$ cat config.mk
export PLATFORM = ihp-sg13g2
export DESIGN_NAME = mix_columns_serial
export DESIGN_NICKNAME = d
export VERILOG_FILES = /design/src/rtl/mix_columns_serial.sv
export SDC_FILE = /design/constraint.sdc
export NUM_CORES = 1
export LEC_CHECK = 0
export ABC_AREA = 1
export BUFFER_PORTS_ARGS = -buffer_cell sg13g2_buf_2
export CAP_MARGIN = 40
export CELL_PAD_IN_SITES_DETAIL_PLACEMENT = 1
export CELL_PAD_IN_SITES_GLOBAL_PLACEMENT = 2
export CORE_UTILIZATION = 39
export DETAILED_ROUTE_END_ITERATION = 10
export PLACE_DENSITY_LB_ADDON = 0.1
export REMOVE_ABC_BUFFERS = 1
export SYNTH_ARGS = -nofsm -noshare
export SYNTH_HDL_FRONTEND = slang
export SYNTH_SLANG_ARGS = --single-unit
$ cat constraint.sdc
create_clock -name clk -period 1.07 [get_ports clk]
set_input_delay 0.0535 -clock clk [delete_from_list [all_inputs] [get_ports clk]]
set_output_delay 0.0535 -clock clk [all_outputs]
set_load 0.05 [all_outputs]
$ cat src/rtl/mix_columns_serial.sv
// Byte-serial AES MixColumns / InvMixColumns stage: gathers one column of four
// bytes, transforms it on the row3 edge, then streams the four results out.
module mix_columns_serial (
    input  logic       clk,
    input  logic       rst_n,
    input  logic       rst_synch,
    input  logic [7:0] din,
    input  logic       din_valid,
    input  logic       inverse,
    input  logic       bypass,
    output logic [7:0] dout,
    output logic       dout_valid,
    output logic       dout_last
);

    // Handshake: valid-only streaming. A byte is transferred on every rising
    // edge where din_valid is high (no ready, no stall); dout is meaningful on
    // every cycle where dout_valid is high and must be consumed that cycle.

    logic [1:0]      row_cnt;
    logic [1:0]      col_cnt;
    logic [7:0]      a0, a1, a2;
    logic [3:0][7:0] sr;
    logic [2:0]      out_cnt;
    logic            last_col;

    logic            load;
    logic [3:0][7:0] col_in;
    logic [3:0][7:0] col_fwd;
    logic [3:0][7:0] col_inv;
    logic [3:0][7:0] col_res;

    function automatic logic [7:0] xtime(input logic [7:0] b);
        xtime = {b[6:0], 1'b0} ^ (b[7] ? 8'h1b : 8'h00);
    endfunction

    function automatic logic [7:0] mul3(input logic [7:0] b);
        mul3 = xtime(b) ^ b;
    endfunction

    function automatic logic [7:0] mul9(input logic [7:0] b);
        mul9 = xtime(xtime(xtime(b))) ^ b;
    endfunction

    function automatic logic [7:0] mulb(input logic [7:0] b);
        mulb = xtime(xtime(xtime(b))) ^ xtime(b) ^ b;
    endfunction

    function automatic logic [7:0] muld(input logic [7:0] b);
        muld = xtime(xtime(xtime(b))) ^ xtime(xtime(b)) ^ b;
    endfunction

    function automatic logic [7:0] mule(input logic [7:0] b);
        mule = xtime(xtime(xtime(b))) ^ xtime(xtime(b)) ^ xtime(b);
    endfunction

    assign load = din_valid && (row_cnt == 2'd3);

    // Row3 arrives on din, so the column is complete combinationally at the load edge.
    always_comb begin
        col_in  = {din, a2, a1, a0};
        col_fwd = '0;
        col_inv = '0;
        col_res = '0;
        for (int i = 0; i < 4; i++) begin
            col_fwd[i] = xtime(col_in[i]) ^ mul3(col_in[2'(i + 1)]) ^
                         col_in[2'(i + 2)] ^ col_in[2'(i + 3)];
            col_inv[i] = mule(col_in[i]) ^ mulb(col_in[2'(i + 1)]) ^
                         muld(col_in[2'(i + 2)]) ^ mul9(col_in[2'(i + 3)]);
        end
        if (bypass)
            col_res = col_in;
        else if (inverse)
            col_res = col_inv;
        else
            col_res = col_fwd;
    end

    always_ff @(posedge clk or negedge rst_n) begin
        if (!rst_n) begin
            row_cnt  <= 2'd0;
            col_cnt  <= 2'd0;
            a0       <= 8'h00;
            a1       <= 8'h00;
            a2       <= 8'h00;
            sr       <= '0;
            out_cnt  <= 3'd0;
            last_col <= 1'b0;
        end else if (rst_synch) begin
            row_cnt  <= 2'd0;
            col_cnt  <= 2'd0;
            a0       <= 8'h00;
            a1       <= 8'h00;
            a2       <= 8'h00;
            sr       <= '0;
            out_cnt  <= 3'd0;
            last_col <= 1'b0;
        end else begin
            if (din_valid) begin
                row_cnt <= row_cnt + 2'd1;
                case (row_cnt)
                    2'd0:    a0 <= din;
                    2'd1:    a1 <= din;
                    2'd2:    a2 <= din;
                    default: col_cnt <= col_cnt + 2'd1;
                endcase
            end
            // A load can only meet a draining count of 1, so it simply wins.
            if (load) begin
                sr       <= col_res;
                out_cnt  <= 3'd4;
                last_col <= (col_cnt == 2'd3);
            end else if (out_cnt != 3'd0) begin
                sr      <= {8'h00, sr[3:1]};
                out_cnt <= out_cnt - 3'd1;
            end
        end
    end

    assign dout       = sr[0];
    assign dout_valid = (out_cnt != 3'd0);
    assign dout_last  = dout_valid && last_col && (out_cnt == 3'd1);

endmodule

Word level (Yosys, flattened, before mapping)
Cells that the tools add are included.

word-level totals
  bits in registers = 64
  output and inout port bits = 10

operators by class
  eq/ne operators = 6
  add/sub/neg operators = 3
  reductions and logical operators = 16
  muxes and demuxes = 23

operators with widths
  kind                   number
  $mux W32               4
  $mux W8                9
  $mux W2                5
  $reduce_bool A2 Y1     5
  $mux W3                3
  $reduce_and A2 Y1      4
  $eq A2 B2 Y1 const B   3
  $reduce_bool A3 Y1     2
  $add A2 B1 Y2 const B  2
  $eq A3 B1 Y1 const B   1
  $logic_and A1 B1 Y1    3
  $reduce_or A3 Y1       1
  $sub A3 B1 Y3 const B  1
  $eq A2 B1 Y1 const B   1
  $logic_not A2 Y1       1
  $mux W1                2
  $ne A2 B1 Y1 const B   1

Longest topological paths before layout
Gate-level depths: netlist of run 1.

  word-level depth = 5
  depth in mapped cells = 7
  depth with buffers taken out = 6

Least setup slack after synthesis of run 1
Ideal clock, no wire load.

  path kind = flip-flop to flip-flop
  from = register row_cnt[0]
  to = register sr[11] (netlist name)
  setup slack = 0.191 ns
  path buffers = 1
  data arrival time = 0.760 ns
  data required time = 0.952 ns
  library setup time = 0.118 ns
  cell stages (with the launch flop) = 7
  cells stage by stage = dfrbpq_1 > nand2_2 > nor2_2 > nor2_2 > buf_8 > nand3_1 > nand2_2

between the ends
  cells in the longest elaborated chain, start to end = 4
  elaborated cells between the ends (all ways) = 5

ends and longest elaborated chain
  item                    line  RTL
  start, declared         20    logic [1:0] row_cnt;
  start signal, assigned  100   row_cnt <= row_cnt + 2'd1;
  $eq A2 B2 Y1 *          57    assign load = din_valid && (row_cnt == 2'd3);
  $logic_and A1 B1 Y1 *   57
  $mux W32                109   if (load) begin
  $mux W32                89    end else if (rst_synch) begin
  end signal, assigned    110   sr <= col_res;
  end signal, assigned    114   sr <= {8'h00, sr[3:1]};
  end, declared           23    logic [3:0][7:0] sr;

Mark *: on every way between the ends. The rest lies on a longest branch, timed or not.
A chain may end at the register's enable or synchronous reset.

Worst setup path in the final report of run 1
  from = register out_cnt[2]
  to = output dout_valid

between the ends
  cells in the longest elaborated chain, start to end = 1

ends and longest elaborated chain
  item                    line  RTL
  start, declared         24    logic [2:0] out_cnt;
  start signal, assigned  115   out_cnt <= out_cnt - 3'd1;
  $reduce_bool A3 Y1      121   assign dout_valid = (out_cnt != 3'd0);
  end, declared           12    output logic dout_valid,

Every way passes these cells.

==> qor.json, run 1 <==
{
  "yosys": {
    "synth_compound_area_frac": 0.0484,
    "synthesis.area_per_instance_um2": 15.2,
    "yosys_most_used_dff": "sg13g2_dfrbpq_1",
    "synth_area_um2": 5730,
    "post_synth_and_or_nand_nor_area_fraction": 0.307,
    "synth_xor_area_frac": 0.00253,
    "combinational_family_with_the_most_area_after_synthesis": "simple AND/OR/NAND/NOR gates",
    "muxShareOfSynthArea": 0,
    "ys_ff_latch": 64,
    "yosysSeqAreaShare": 0.547,
    "ys_warn_count": 1,
    "synthCells": 377,
    "synthDistinctLibCells": 18
  },
  "critical_path": {
    "worst-r2r-cell-count": 7,
    "setup.worst_path.start_class": "flip-flop",
    "worstPathArrival_ns": 0.94,
    "cp_data_required_time_ns": 1.02,
    "crit_path_max_incr_delay_ns": 0.20,
    "worst_setup_path_end_kind": "output port",
    "reg2reg_from": "out_cnt[2]$_DFFE_PN0P_",
    "critical_path_peak_fanout": 4,
    "criticalPathCategory": "reg -> out",
    "worstReg2RegEnd": "sr[8]$_DFFE_PN0P_",
    "crit_top_cell": "sg13g2_buf_16",
    "rrSetupSlack_ns": 0.09,
    "crit_path_cell_trace": "nor3_2 -> buf_8 -> buf_16 -> inv_8 -> buf_16",
    "critPathSlowestCell": "sg13g2_dfrbpq_2"
  },
  "place": {
    "gp_weighted_congestion": 0.460,
    "count_of_buffers_from_port_buffering": 21,
    "place.detailed.hpwl_um": 7790,
    "dpl_cell_area_um2": 6170,
    "numPlacedInstances": 425,
    "place_ws_ns": 0.0733
  },
  "routing": {
    "dr_wl_metal3_um": 4640,
    "vias": 2571,
    "wl_metal2_um": 6000,
    "detailedRoute.firstIterationViolations": 95,
    "dr.pass1.iters": 4,
    "via_per_inst": 5.64,
    "routed_wirelength_um": 10700,
    "routed_wire_length_per_instance_um": 23.4,
    "dr_wl_metal4_um": 17,
    "postRouteAntennaNets": 0,
    "drcViolationCount": 0
  },
  "hold_path": {
    "class_of_the_most_critical_hold_timing_path": "in -> reg",
    "hold_path.startpoint": "rst_synch",
    "hold_path_depth": 3,
    "hold_worst_path_end": "last_col$_DFFE_PN0P_"
  },
  "grt": {
    "vias_in_the_first_global_route": 2860,
    "gr-total-overflow": 0,
    "track_usage": 0.0651,
    "grt_antenna_before_repair": 0,
    "grt_start_max_net_pins": 17,
    "first_pass_grt_wire_length_um": 17700
  },
  "final_layout": {
    "fillers": 976,
    "final_layout_size_suffix_gt1_frac": 0.200,
    "most-common-layout-cells": "sg13g2_nand2_1, sg13g2_dfrbpq_1, sg13g2_nand3_1",
    "antennaDiodeCount": 0,
    "finalNonFillerCells": 456,
    "layout.cells.most_common": "sg13g2_nand2_1",
    "finish.net_count": 472,
    "multi_input_comb_area_um2": 2060,
    "synthToLayoutAreaGrowth_pct": 19.8,
    "finish.instance_area_um2": 6860,
    "sequential_cell_area_um2": 3140
  },
  "floorplan": {
    "core_area_um2": 14100,
    "floorplan.die.width_um": 156,
    "pin_count": 24,
    "initial_utilization": 0.406,
    "y_dimension_of_the_die_um": 156,
    "dieArea_um2": 24400,
    "well_tap_count": 0,
    "floorplan.rows": 31
  },
  "power": {
    "p_clk_frac": 0.311,
    "power.share.combinational": 0.101,
    "power.switching_fraction": 0.175,
    "intPower_mw": 4.77,
    "power_leakage_nw": 455,
    "p_sw_mw": 1.01,
    "pwr_density_cell_nw_per_um2": 842,
    "vdd_ir_drop_max_uv": 15800,
    "power_frac_seq": 0.588
  },
  "sta": {
    "drv_fanout": 1,
    "timing.max_slew.rel_slack": 0.909,
    "worst_clock_skew_ns": 0.00432,
    "timing_hold_violations_final": 0,
    "post-route-worst-setup-slack_ns": 0.0735,
    "drv_slew": 0,
    "tightest_slew_ns": 0.229,
    "fin_crit_sh": 0.931,
    "holdWs_ns": 0.00435,
    "finalCriticalPeriod_ns": 0.996,
    "setup-violations-final": 0,
    "max_freq_ghz": 1.00,
    "rsz_0062_raised_after_global_routing": "yes"
  },
  "clocking": {
    "clock_sink_count": 64,
    "clock_tree_from_tritoncts": "done",
    "cts.reportedPaths.clkPinSlew_ns": 0.03,
    "cts_buffer_depth": 2,
    "clkLatencyLatePin_ns": 0.34,
    "cts_buffers": 17,
    "cts_root_buf": "sg13g2_buf_4",
    "htree_num_levels": 4
  },
  "status": {
    "result_of_the_run": "finished, violations left",
    "violations": "max-fanout violations"
  },
  "flow_run": {
    "drv.max_cap_violation_count": 0
  }
}
## routing by layer
layer | GRT usage | part of all wire
Metal2 | 0.163 | 0.56
Metal3 | 0.104 | 0.44
Metal4 | 0 | 0.0016
Metal5 | 0 | 0
## through the flow
step | power [mW] | util | TNS [ns]
2_1_floorplan | 3.60 | - | -11.91
3_3_place_gp | 3.89 | 0.437 | 0
3_5_place_dp | 3.90 | 0.437 | 0
4_1_cts | 5.75 | 0.474 | 0
5_1_grt | 5.98 | 0.486 | -0.0410
6_report | 5.77 | 0.486 | 0
## how the worst max path moves through the flow
stage                           start  depth (start not counted)  slack, ns                   to
4_1_cts        out_cnt[1]$_DFFE_PN0P_                          5      0.006           dout_valid
3_5_place_dp   row_cnt[0]$_DFFE_PN0P_                          8       0.07   sr[22]$_DFFE_PN0P_
3_3_place_gp   row_cnt[0]$_DFFE_PN0P_                          8       0.10   sr[14]$_DFFE_PN0P_
6_report       out_cnt[2]$_DFFE_PN0P_                          5       0.07           dout_valid
5_1_grt        out_cnt[2]$_DFFE_PN0P_                          5      -0.02           dout_valid
2_1_floorplan  row_cnt[0]$_DFFE_PN0P_                          4      -0.43  dout[7]$_DFFE_PN0P_
## synth_stat cells, types with 2 or more instances
cell,number,area share
sg13g2_nand2_1,157,0.20
sg13g2_dfrbpq_1,64,0.55
sg13g2_nand3_1,35,0.055
sg13g2_inv_1,30,0.028
sg13g2_o21ai_1,26,0.041
sg13g2_buf_1,11,0.014
sg13g2_nand2_2,10,0.019
sg13g2_buf_8,9,0.037
sg13g2_nor2b_1,9,0.014
sg13g2_buf_2,8,0.013
sg13g2_nor3_1,5,0.0079
sg13g2_nor2_1,4,0.0051
sg13g2_a21oi_1,3,0.0047
sg13g2_nor2_2,2,0.0038
## area by class of cell
| cell class | instances | share of cell area |
|---|---|---|
| Inverter | 30 | 0.0256 |
| Clock buffer | 17 | 0.0571 |
| Timing Repair Buffer | 91 | 0.159 |
| Multi-Input combinational cell | 254 | 0.300 |
| Sequential cell | 64 | 0.458 |
## power groups by stage
stage	Sequential, mW	Clock [mW]	Combinational, mW
after floorplan	3.42	0	0.181
after CTS	3.39	1.83	0.523
after global placement	3.42	0	0.472
after detailed placement	3.42	0	0.479
after global routing	3.40	1.94	0.643
final	3.40	1.80	0.581
## cells by family (layout without fill, tap and decap cells)
group                     count (synthesis)  after routing
buffers and inverters                    59            138
xor gates and xnor gates                  1              1
DFF                                      64             64
AOI/OAI and AO/OA                        30             30
and+or+nand+nor                         223            223
## critical path, delay by kind of cell (launching register included)
family	cells	cell delay, ns
buffers and inverters	4	0.27
DFF	1	0.20
and+or+nand+nor	1	0.13
## flip-flops by register name, summed over array words and instances (netlist names)
name,cells
a0,8
a1,8
a2,8
col_cnt,2
dout,8
last_col,1
out_cnt,3
row_cnt,2
sr,24
## timing repair
| item | CTS | global route |
|---|---|---|
| setup endpoints to repair | 1 | 9 |
| hold buffers | 6 | 1 |
| endpoints found under the hold margin | 15 | 1 |
| resized for setup | 2 | 18 |
| pin swaps | 1 | 4 |
| setup buffers | 2 | 5 |
Power figures use the tool's default switching activity.
==> run 2, diff against run 1 <==
- ABC_AREA: 1 -> default
- CORE_UTILIZATION: 39 -> 41
==> run 2 against run 1 <==
Compared with the run above: the flow still finishes with violations (max-fanout violations); sequential share of layout area is 2.5 points higher; hold slack improved by 0.078 ns; synthesized area fell by 5.2%; flip-flop and latch count did not move; non-clock buffer count is 2 lower; final cell count shrank 19%; largest cell class unchanged.
==> qor.json, run 2 <==
{
  "critical_path": {
    "worst_setup_path_end_kind": "flip-flop",
    "worst-r2r-cell-count": 10,
    "setup.worst_path.start_class": "flip-flop",
    "reg2reg_from": "out_cnt[1]$_DFFE_PN0P_",
    "worstPathArrival_ns": 1.26,
    "critPathSlowestCell": "sg13g2_dfrbpq_2",
    "crit_top_cell": "sg13g2_buf_1",
    "critical_path_peak_fanout": 5,
    "criticalPathCategory": "reg -> reg",
    "crit_path_max_incr_delay_ns": 0.21,
    "worstReg2RegEnd": "out_cnt[2]$_DFFE_PN0P_",
    "rrSetupSlack_ns": 0.004,
    "crit_path_cell_trace": "buf_1 -> buf_1 -> buf_1 -> buf_1 -> buf_1 -> buf_1 -> buf_1 -> buf_1 -> o21ai_1 -> a21oi_1",
    "cp_data_required_time_ns": 1.26
  },
  "yosys": {
    "synthTopCellsByCount": "sg13g2_dfrbpq_1, sg13g2_a21oi_1, sg13g2_nand2_1, sg13g2_o21ai_1, sg13g2_mux2_1",
    "synth.largest_area_cell": "sg13g2_dfrbpq_1",
    "synthCells": 294,
    "ys_warn_count": 1,
    "ys_ff_latch": 64,
    "yosysSeqAreaShare": 0.577,
    "post_synth_main_area_contributors": "sg13g2_dfrbpq_1, sg13g2_a21oi_1, sg13g2_mux2_1",
    "yosys_top_cell_area_share": 0.577,
    "synthDistinctLibCells": 24,
    "synthMostInstantiatedCell": "sg13g2_dfrbpq_1",
    "synthesis.area_per_instance_um2": 18.5,
    "synth_area_um2": 5430,
    "yosys_most_used_dff": "sg13g2_dfrbpq_1"
  },
  "final_layout": {
    "antennaDiodeCount": 0,
    "multi_input_comb_area_um2": 1970,
    "fillers": 856,
    "finalNonFillerCells": 369,
    "synthToLayoutAreaGrowth_pct": 19.7,
    "finish.net_count": 385,
    "largest_reg_flops": 24,
    "most-common-layout-cells": "sg13g2_a21oi_1, sg13g2_dfrbpq_1, sg13g2_buf_2",
    "largest-register": "sr",
    "sequential_cell_area_um2": 3140,
    "final_layout_size_suffix_gt1_frac": 0.187,
    "fin_util": 0.500
  },
  "hold_path": {
    "class_of_the_most_critical_hold_timing_path": "in -> async"
  },
  "clocking": {
    "cts_root_buf": "sg13g2_buf_4",
    "clock_sink_count": 64,
    "cts_buffers": 17,
    "clkLatencyLatePin_ns": 0.33,
    "clock_tree_from_tritoncts": "done",
    "cts_buffer_depth": 2,
    "cts.reportedPaths.clkPinSlew_ns": 0.03,
    "htree_num_levels": 4
  },
  "routing": {
    "routed_wirelength_um": 10200,
    "detailedRoute.firstIterationViolations": 96,
    "vias": 2256,
    "postRouteAntennaNets": 0,
    "via_per_inst": 6.11,
    "drcViolationCount": 0,
    "routed_wire_length_per_instance_um": 27.7,
    "dr.pass1.iters": 4
  },
  "sta": {
    "finalCriticalPeriod_ns": 1.07,
    "post-route-worst-setup-slack_ns": 0.00417,
    "timing_hold_violations_final": 0,
    "rsz_0062_raised_after_global_routing": "yes",
    "drv_slew": 0,
    "drv_fanout": 1,
    "final.setup.tns_ns": 0,
    "setup-violations-final": 0,
    "timing.max_slew.rel_slack": 0.909,
    "holdWs_ns": 0.0828,
    "tightest_slew_ns": 0.227,
    "max_freq_ghz": 0.938,
    "worst_clock_skew_ns": 0.00222,
    "fin_crit_sh": 0.996
  },
  "grt": {
    "grt_start_max_net_pins": 17,
    "first_pass_grt_wire_length_um": 16100,
    "vias_in_the_first_global_route": 2470,
    "grt_antenna_before_repair": 0,
    "gr-total-overflow": 0,
    "track_usage": 0.0647
  },
  "floorplan": {
    "floorplan.rows": 30,
    "y_dimension_of_the_die_um": 150,
    "pin_count": 24,
    "initial_utilization": 0.417,
    "dieArea_um2": 22500,
    "floorplan.die.width_um": 150,
    "well_tap_count": 0,
    "core_area_um2": 13000
  },
  "place": {
    "gp_weighted_congestion": 0.471,
    "place_ws_ns": 0.0970,
    "place.detailed.hpwl_um": 7160,
    "numPlacedInstances": 333,
    "count_of_buffers_from_port_buffering": 21
  },
  "flow_run": {
    "drv.max_cap_violation_count": 0
  },
  "power": {
    "pwr_density_cell_nw_per_um2": 826,
    "power_leakage_nw": 418,
    "vdd_ir_drop_max_uv": 9250
  },
  "status": {
    "violations": "max-fanout violations",
    "result_of_the_run": "finished, violations left"
  }
}
-- run 2: cell count changes after synthesis, sizes merged, moves of 2 or more --
cell	change
nand2	-132
a21oi	+57
inv	-28
nand3	-25
mux2	+24
and2	+17
nor3	-4
and3	+2
buf	+2
nand2b	+2
nand3b	+2
nor2	-2
-- run 2: cells by family after synthesis --
family,count (synthesis),share of synthesized area
AO/OA/AOI/OAI,87,0.145
XOR/XNOR,2,0.00535
buffers and inverters,33,0.0598
flip-flops,64,0.577
multiplexers,24,0.0802
AND/OR/NAND/NOR,84,0.132
-- run 2: layout make-up --
class,instances,share of cell area
flip-flops and latches,64,0.483
multi-input cells,197,0.303
inverters,2,0.00363
clock buffers,17,0.0603
repair buffers,89,0.150
-- run 2: worst max path at each step --
stage,slack (ns),to,start
6_report,0.004,out_cnt[2]$_DFFE_PN0P_,out_cnt[1]$_DFFE_PN0P_
3_3_place_gp,0.1,dout[6]$_DFFE_PN0P_,row_cnt[1]$_DFFE_PN0P_
5_1_grt,-0.06,out_cnt[2]$_DFFE_PN0P_,out_cnt[1]$_DFFE_PN0P_
3_5_place_dp,0.1,out_cnt[0]$_DFFE_PN0P_,row_cnt[1]$_DFFE_PN0P_
4_1_cts,0.02,dout_valid,out_cnt[1]$_DFFE_PN0P_
2_1_floorplan,-0.29,dout[0]$_DFFE_PN0P_,out_cnt[0]$_DFFE_PN0P_
-- run 2: worst max-delay path: cells and delay by family (launching register included) --
| family | cells | cell delay (ns) |
|---|---|---|
| compound gates | 2 | 0.15 |
| buf+inv | 8 | 0.58 |
| flops | 1 | 0.21 |
-- run 2: through the flow --
stage	power, mW	instance area, um2
after floorplan	3.48	5120
after global placement	3.60	5770
after detailed placement	3.61	5770
after CTS	5.42	6370
after global routing	5.55	6500
final	5.37	6500
-- run 2: metal layers --
| layer | wire length [um] | vias up | global-route usage |
|---|---|---|---|
| Metal5 | 0 | - | 0 |
| Metal4 | 150 | 0 | 0 |
| Metal3 | 4410 | 22 | 0.104 |
| Metal2 | 5650 | 1028 | 0.162 |
| Metal1 | - | 1206 | - |
-- run 2: what timing repair did --
item | in CTS | in global routing
hold endpoints to repair | 13 | 0
hold buffers | 10 | 0
endpoints found under the setup margin | 1 | 20
setup buffers | 1 | 8
pin swaps | 1 | 2
resized for setup | 6 | 11
-- run 2: power by group --
part / internal, mW / total [mW] / switching [mW]
Sequential: 3.31 / 3.34 / 0.0242
Clock: 1.12 / 1.77 / 0.649
Combinational: 0.127 / 0.264 / 0.137
==> run 3, diff against run 2 <==
- BUFFER_PORTS_ARGS: -buffer_cell sg13g2_buf_2 -> default
- CORE_UTILIZATION: 41 -> 43
- DONT_BUFFER_PORTS: default -> 1
==> run 3 against run 2 <==
Compared with the run above: the flow finishes with violations (negative hold slack, max-fanout violations); die area is 3.6% lower; non-clock buffer count is 11 lower; cell area is 0.17% lower; clock skew is 0.0025 ns higher; largest cell class unchanged.
==> qor.json, run 3 (synthesis results as in run 2) <==
{
  "clocking": {
    "cts_buffer_depth": 2,
    "cts.reportedPaths.clkPinSlew_ns": 0.03,
    "clock_sink_count": 64,
    "cts_buffers": 17,
    "htree_num_levels": 4,
    "clock_tree_from_tritoncts": "done",
    "cts_root_buf": "sg13g2_buf_4",
    "clkLatencyLatePin_ns": 0.33
  },
  "sta": {
    "drv_fanout": 2,
    "timing_hold_violations_final": 64,
    "fin_crit_sh": 0.942,
    "timing.max_slew.rel_slack": 0.866,
    "drv_slew": 0,
    "rsz_0062_raised_after_global_routing": "yes",
    "worst_clock_skew_ns": 0.00476,
    "holdWs_ns": -0.172,
    "tightest_slew_ns": 0.336,
    "finalCriticalPeriod_ns": 1.01,
    "setup-violations-final": 0,
    "final.setup.tns_ns": 0,
    "post-route-worst-setup-slack_ns": 0.0622,
    "max_freq_ghz": 0.992
  },
  "floorplan": {
    "pin_count": 24,
    "well_tap_count": 0,
    "dieArea_um2": 21700,
    "floorplan.rows": 29,
    "initial_utilization": 0.443,
    "y_dimension_of_the_die_um": 147,
    "core_area_um2": 12300,
    "floorplan.die.width_um": 147
  },
  "routing": {
    "detailedRoute.firstIterationViolations": 103,
    "vias": 2242,
    "via_per_inst": 6.26,
    "postRouteAntennaNets": 0,
    "routed_wirelength_um": 10100,
    "dr_wl_metal3_um": 4490,
    "top_signal_layer_used": "Metal4",
    "dr.pass1.iters": 4,
    "dr_wl_metal4_um": 35,
    "routed_wire_length_per_instance_um": 28.1,
    "drcViolationCount": 0,
    "wl_metal2_um": 5550
  },
  "final_layout": {
    "finish.instance_area_um2": 6490,
    "final_layout_size_suffix_gt1_frac": 0.123,
    "finalNonFillerCells": 358,
    "finish.net_count": 374,
    "largest_reg_flops": 24,
    "synthToLayoutAreaGrowth_pct": 19.5,
    "layout.cells.most_common": "sg13g2_a21oi_1",
    "fillers": 769,
    "most-common-layout-cells": "sg13g2_a21oi_1, sg13g2_dfrbpq_1, sg13g2_buf_1",
    "largest-register": "sr",
    "antennaDiodeCount": 0
  },
  "power": {
    "pwr_density_cell_nw_per_um2": 824,
    "vdd_ir_drop_max_uv": 10300,
    "power.total_mw": 5.35,
    "power_leakage_nw": 376
  },
  "critical_path": {
    "worst-r2r-cell-count": 4,
    "setup.worst_path.start_class": "flip-flop",
    "worstPathArrival_ns": 0.95,
    "cp_data_required_time_ns": 1.02,
    "critical_path_peak_fanout": 5,
    "criticalPathCategory": "reg -> out",
    "worst_setup_path_end_kind": "output port"
  },
  "place": {
    "dpl_cell_area_um2": 5500,
    "count_of_buffers_from_port_buffering": 0,
    "numPlacedInstances": 306,
    "place.detailed.hpwl_um": 6130,
    "gp_weighted_congestion": 0.460,
    "place_ws_ns": 0.0835
  },
  "grt": {
    "grt_start_max_net_pins": 65,
    "grt_antenna_before_repair": 0,
    "first_pass_grt_wire_length_um": 15900,
    "track_usage": 0.0664,
    "vias_in_the_first_global_route": 2510,
    "gr-total-overflow": 0
  },
  "hold_path": {
    "class_of_the_most_critical_hold_timing_path": "in -> async"
  },
  "flow_run": {
    "drv.max_cap_violation_count": 0
  },
  "status": {
    "result_of_the_run": "finished, violations left",
    "violations": "negative hold slack, max-fanout violations"
  }
}
[run 3: cell count changes in the layout (fill, tap and decap cells not counted)]
cell | before | now
sg13g2_and3_1 | 2 | 1
sg13g2_and3_2 | 0 | 1
sg13g2_buf_1 | 32 | 37
sg13g2_buf_2 | 37 | 8
sg13g2_buf_4 | 5 | 6
sg13g2_dfrbpq_1 | 61 | 60
sg13g2_dfrbpq_2 | 3 | 4
sg13g2_dlygate4sd3_1 | 10 | 22
sg13g2_nor2_1 | 4 | 3
sg13g2_nor2_2 | 0 | 1
[run 3: metrics by stage]
stage / util / hold slack [ns]
6_report: 0.529 / -0.172
5_1_grt: 0.529 / -0.181
4_1_cts: 0.518 / -0.221
3_5_place_dp: 0.449 / 0.127
3_3_place_gp: 0.449 / 0.119
2_1_floorplan: - / 0.106
[run 3: timing repair]
item,CTS,global route
hold endpoints to repair,109,77
cloned,0,0
resized for setup,11,12
hold buffers,21,1
endpoints found under the setup margin,1,19
pin swaps,1,2
setup buffers,5,8
[run 3: critical path, cell delays in order (launching register included)]
cell and delay [ns]:
sg13g2_dfrbpq_2 0.19, sg13g2_nor3_2 0.14, sg13g2_buf_8 0.12, sg13g2_inv_8 0.03
sg13g2_buf_16 0.07, sg13g2_buf_16 0.07
[run 3: worst paths after layout]
path / startpoint / endpoint / slack (ns)
max in group asynchronous: rst_n / a2[6]$_DFFE_PN0P_ / 1.20
worst max-delay path: out_cnt[0]$_DFFE_PN0P_ / dout_valid / 0.06
worst max register to register: row_cnt[1]$_DFFE_PN0P_ / col_cnt[1]$_DFFE_PN0P_ / 0.07
worst min-delay path: rst_n / a1[0]$_DFFE_PN0P_ / -0.17
worst min register to register: sr[12]$_DFFE_PN0P_ / dout[4]$_DFFE_PN0P_ / 0.29
min in group clk: rst_synch / sr[21]$_DFFE_PN0P_ / 0.02
[run 3: power breakdown]
part           switching, mW  internal, mW  total [mW]
combinational         0.0983         0.131       0.229
clock                  0.657          1.12        1.78
sequential            0.0217          3.31        3.34
[run 3: routing by layer]
layer / global-route usage / vias up
Metal5: 0 / -
Metal4: 0 / 0
Metal3: 0.110 / 8
Metal2: 0.162 / 1050
Metal1: - / 1184
[run 3: area by class of cell]
type / count / area, um2 / area share
sequential: 64 / 3140 / 0.484
multi-input combinational: 197 / 1970 / 0.304
timing repair buffer: 78 / 958 / 0.148
clock buffer: 17 / 392 / 0.0604
inverter: 2 / 23.6 / 0.00363
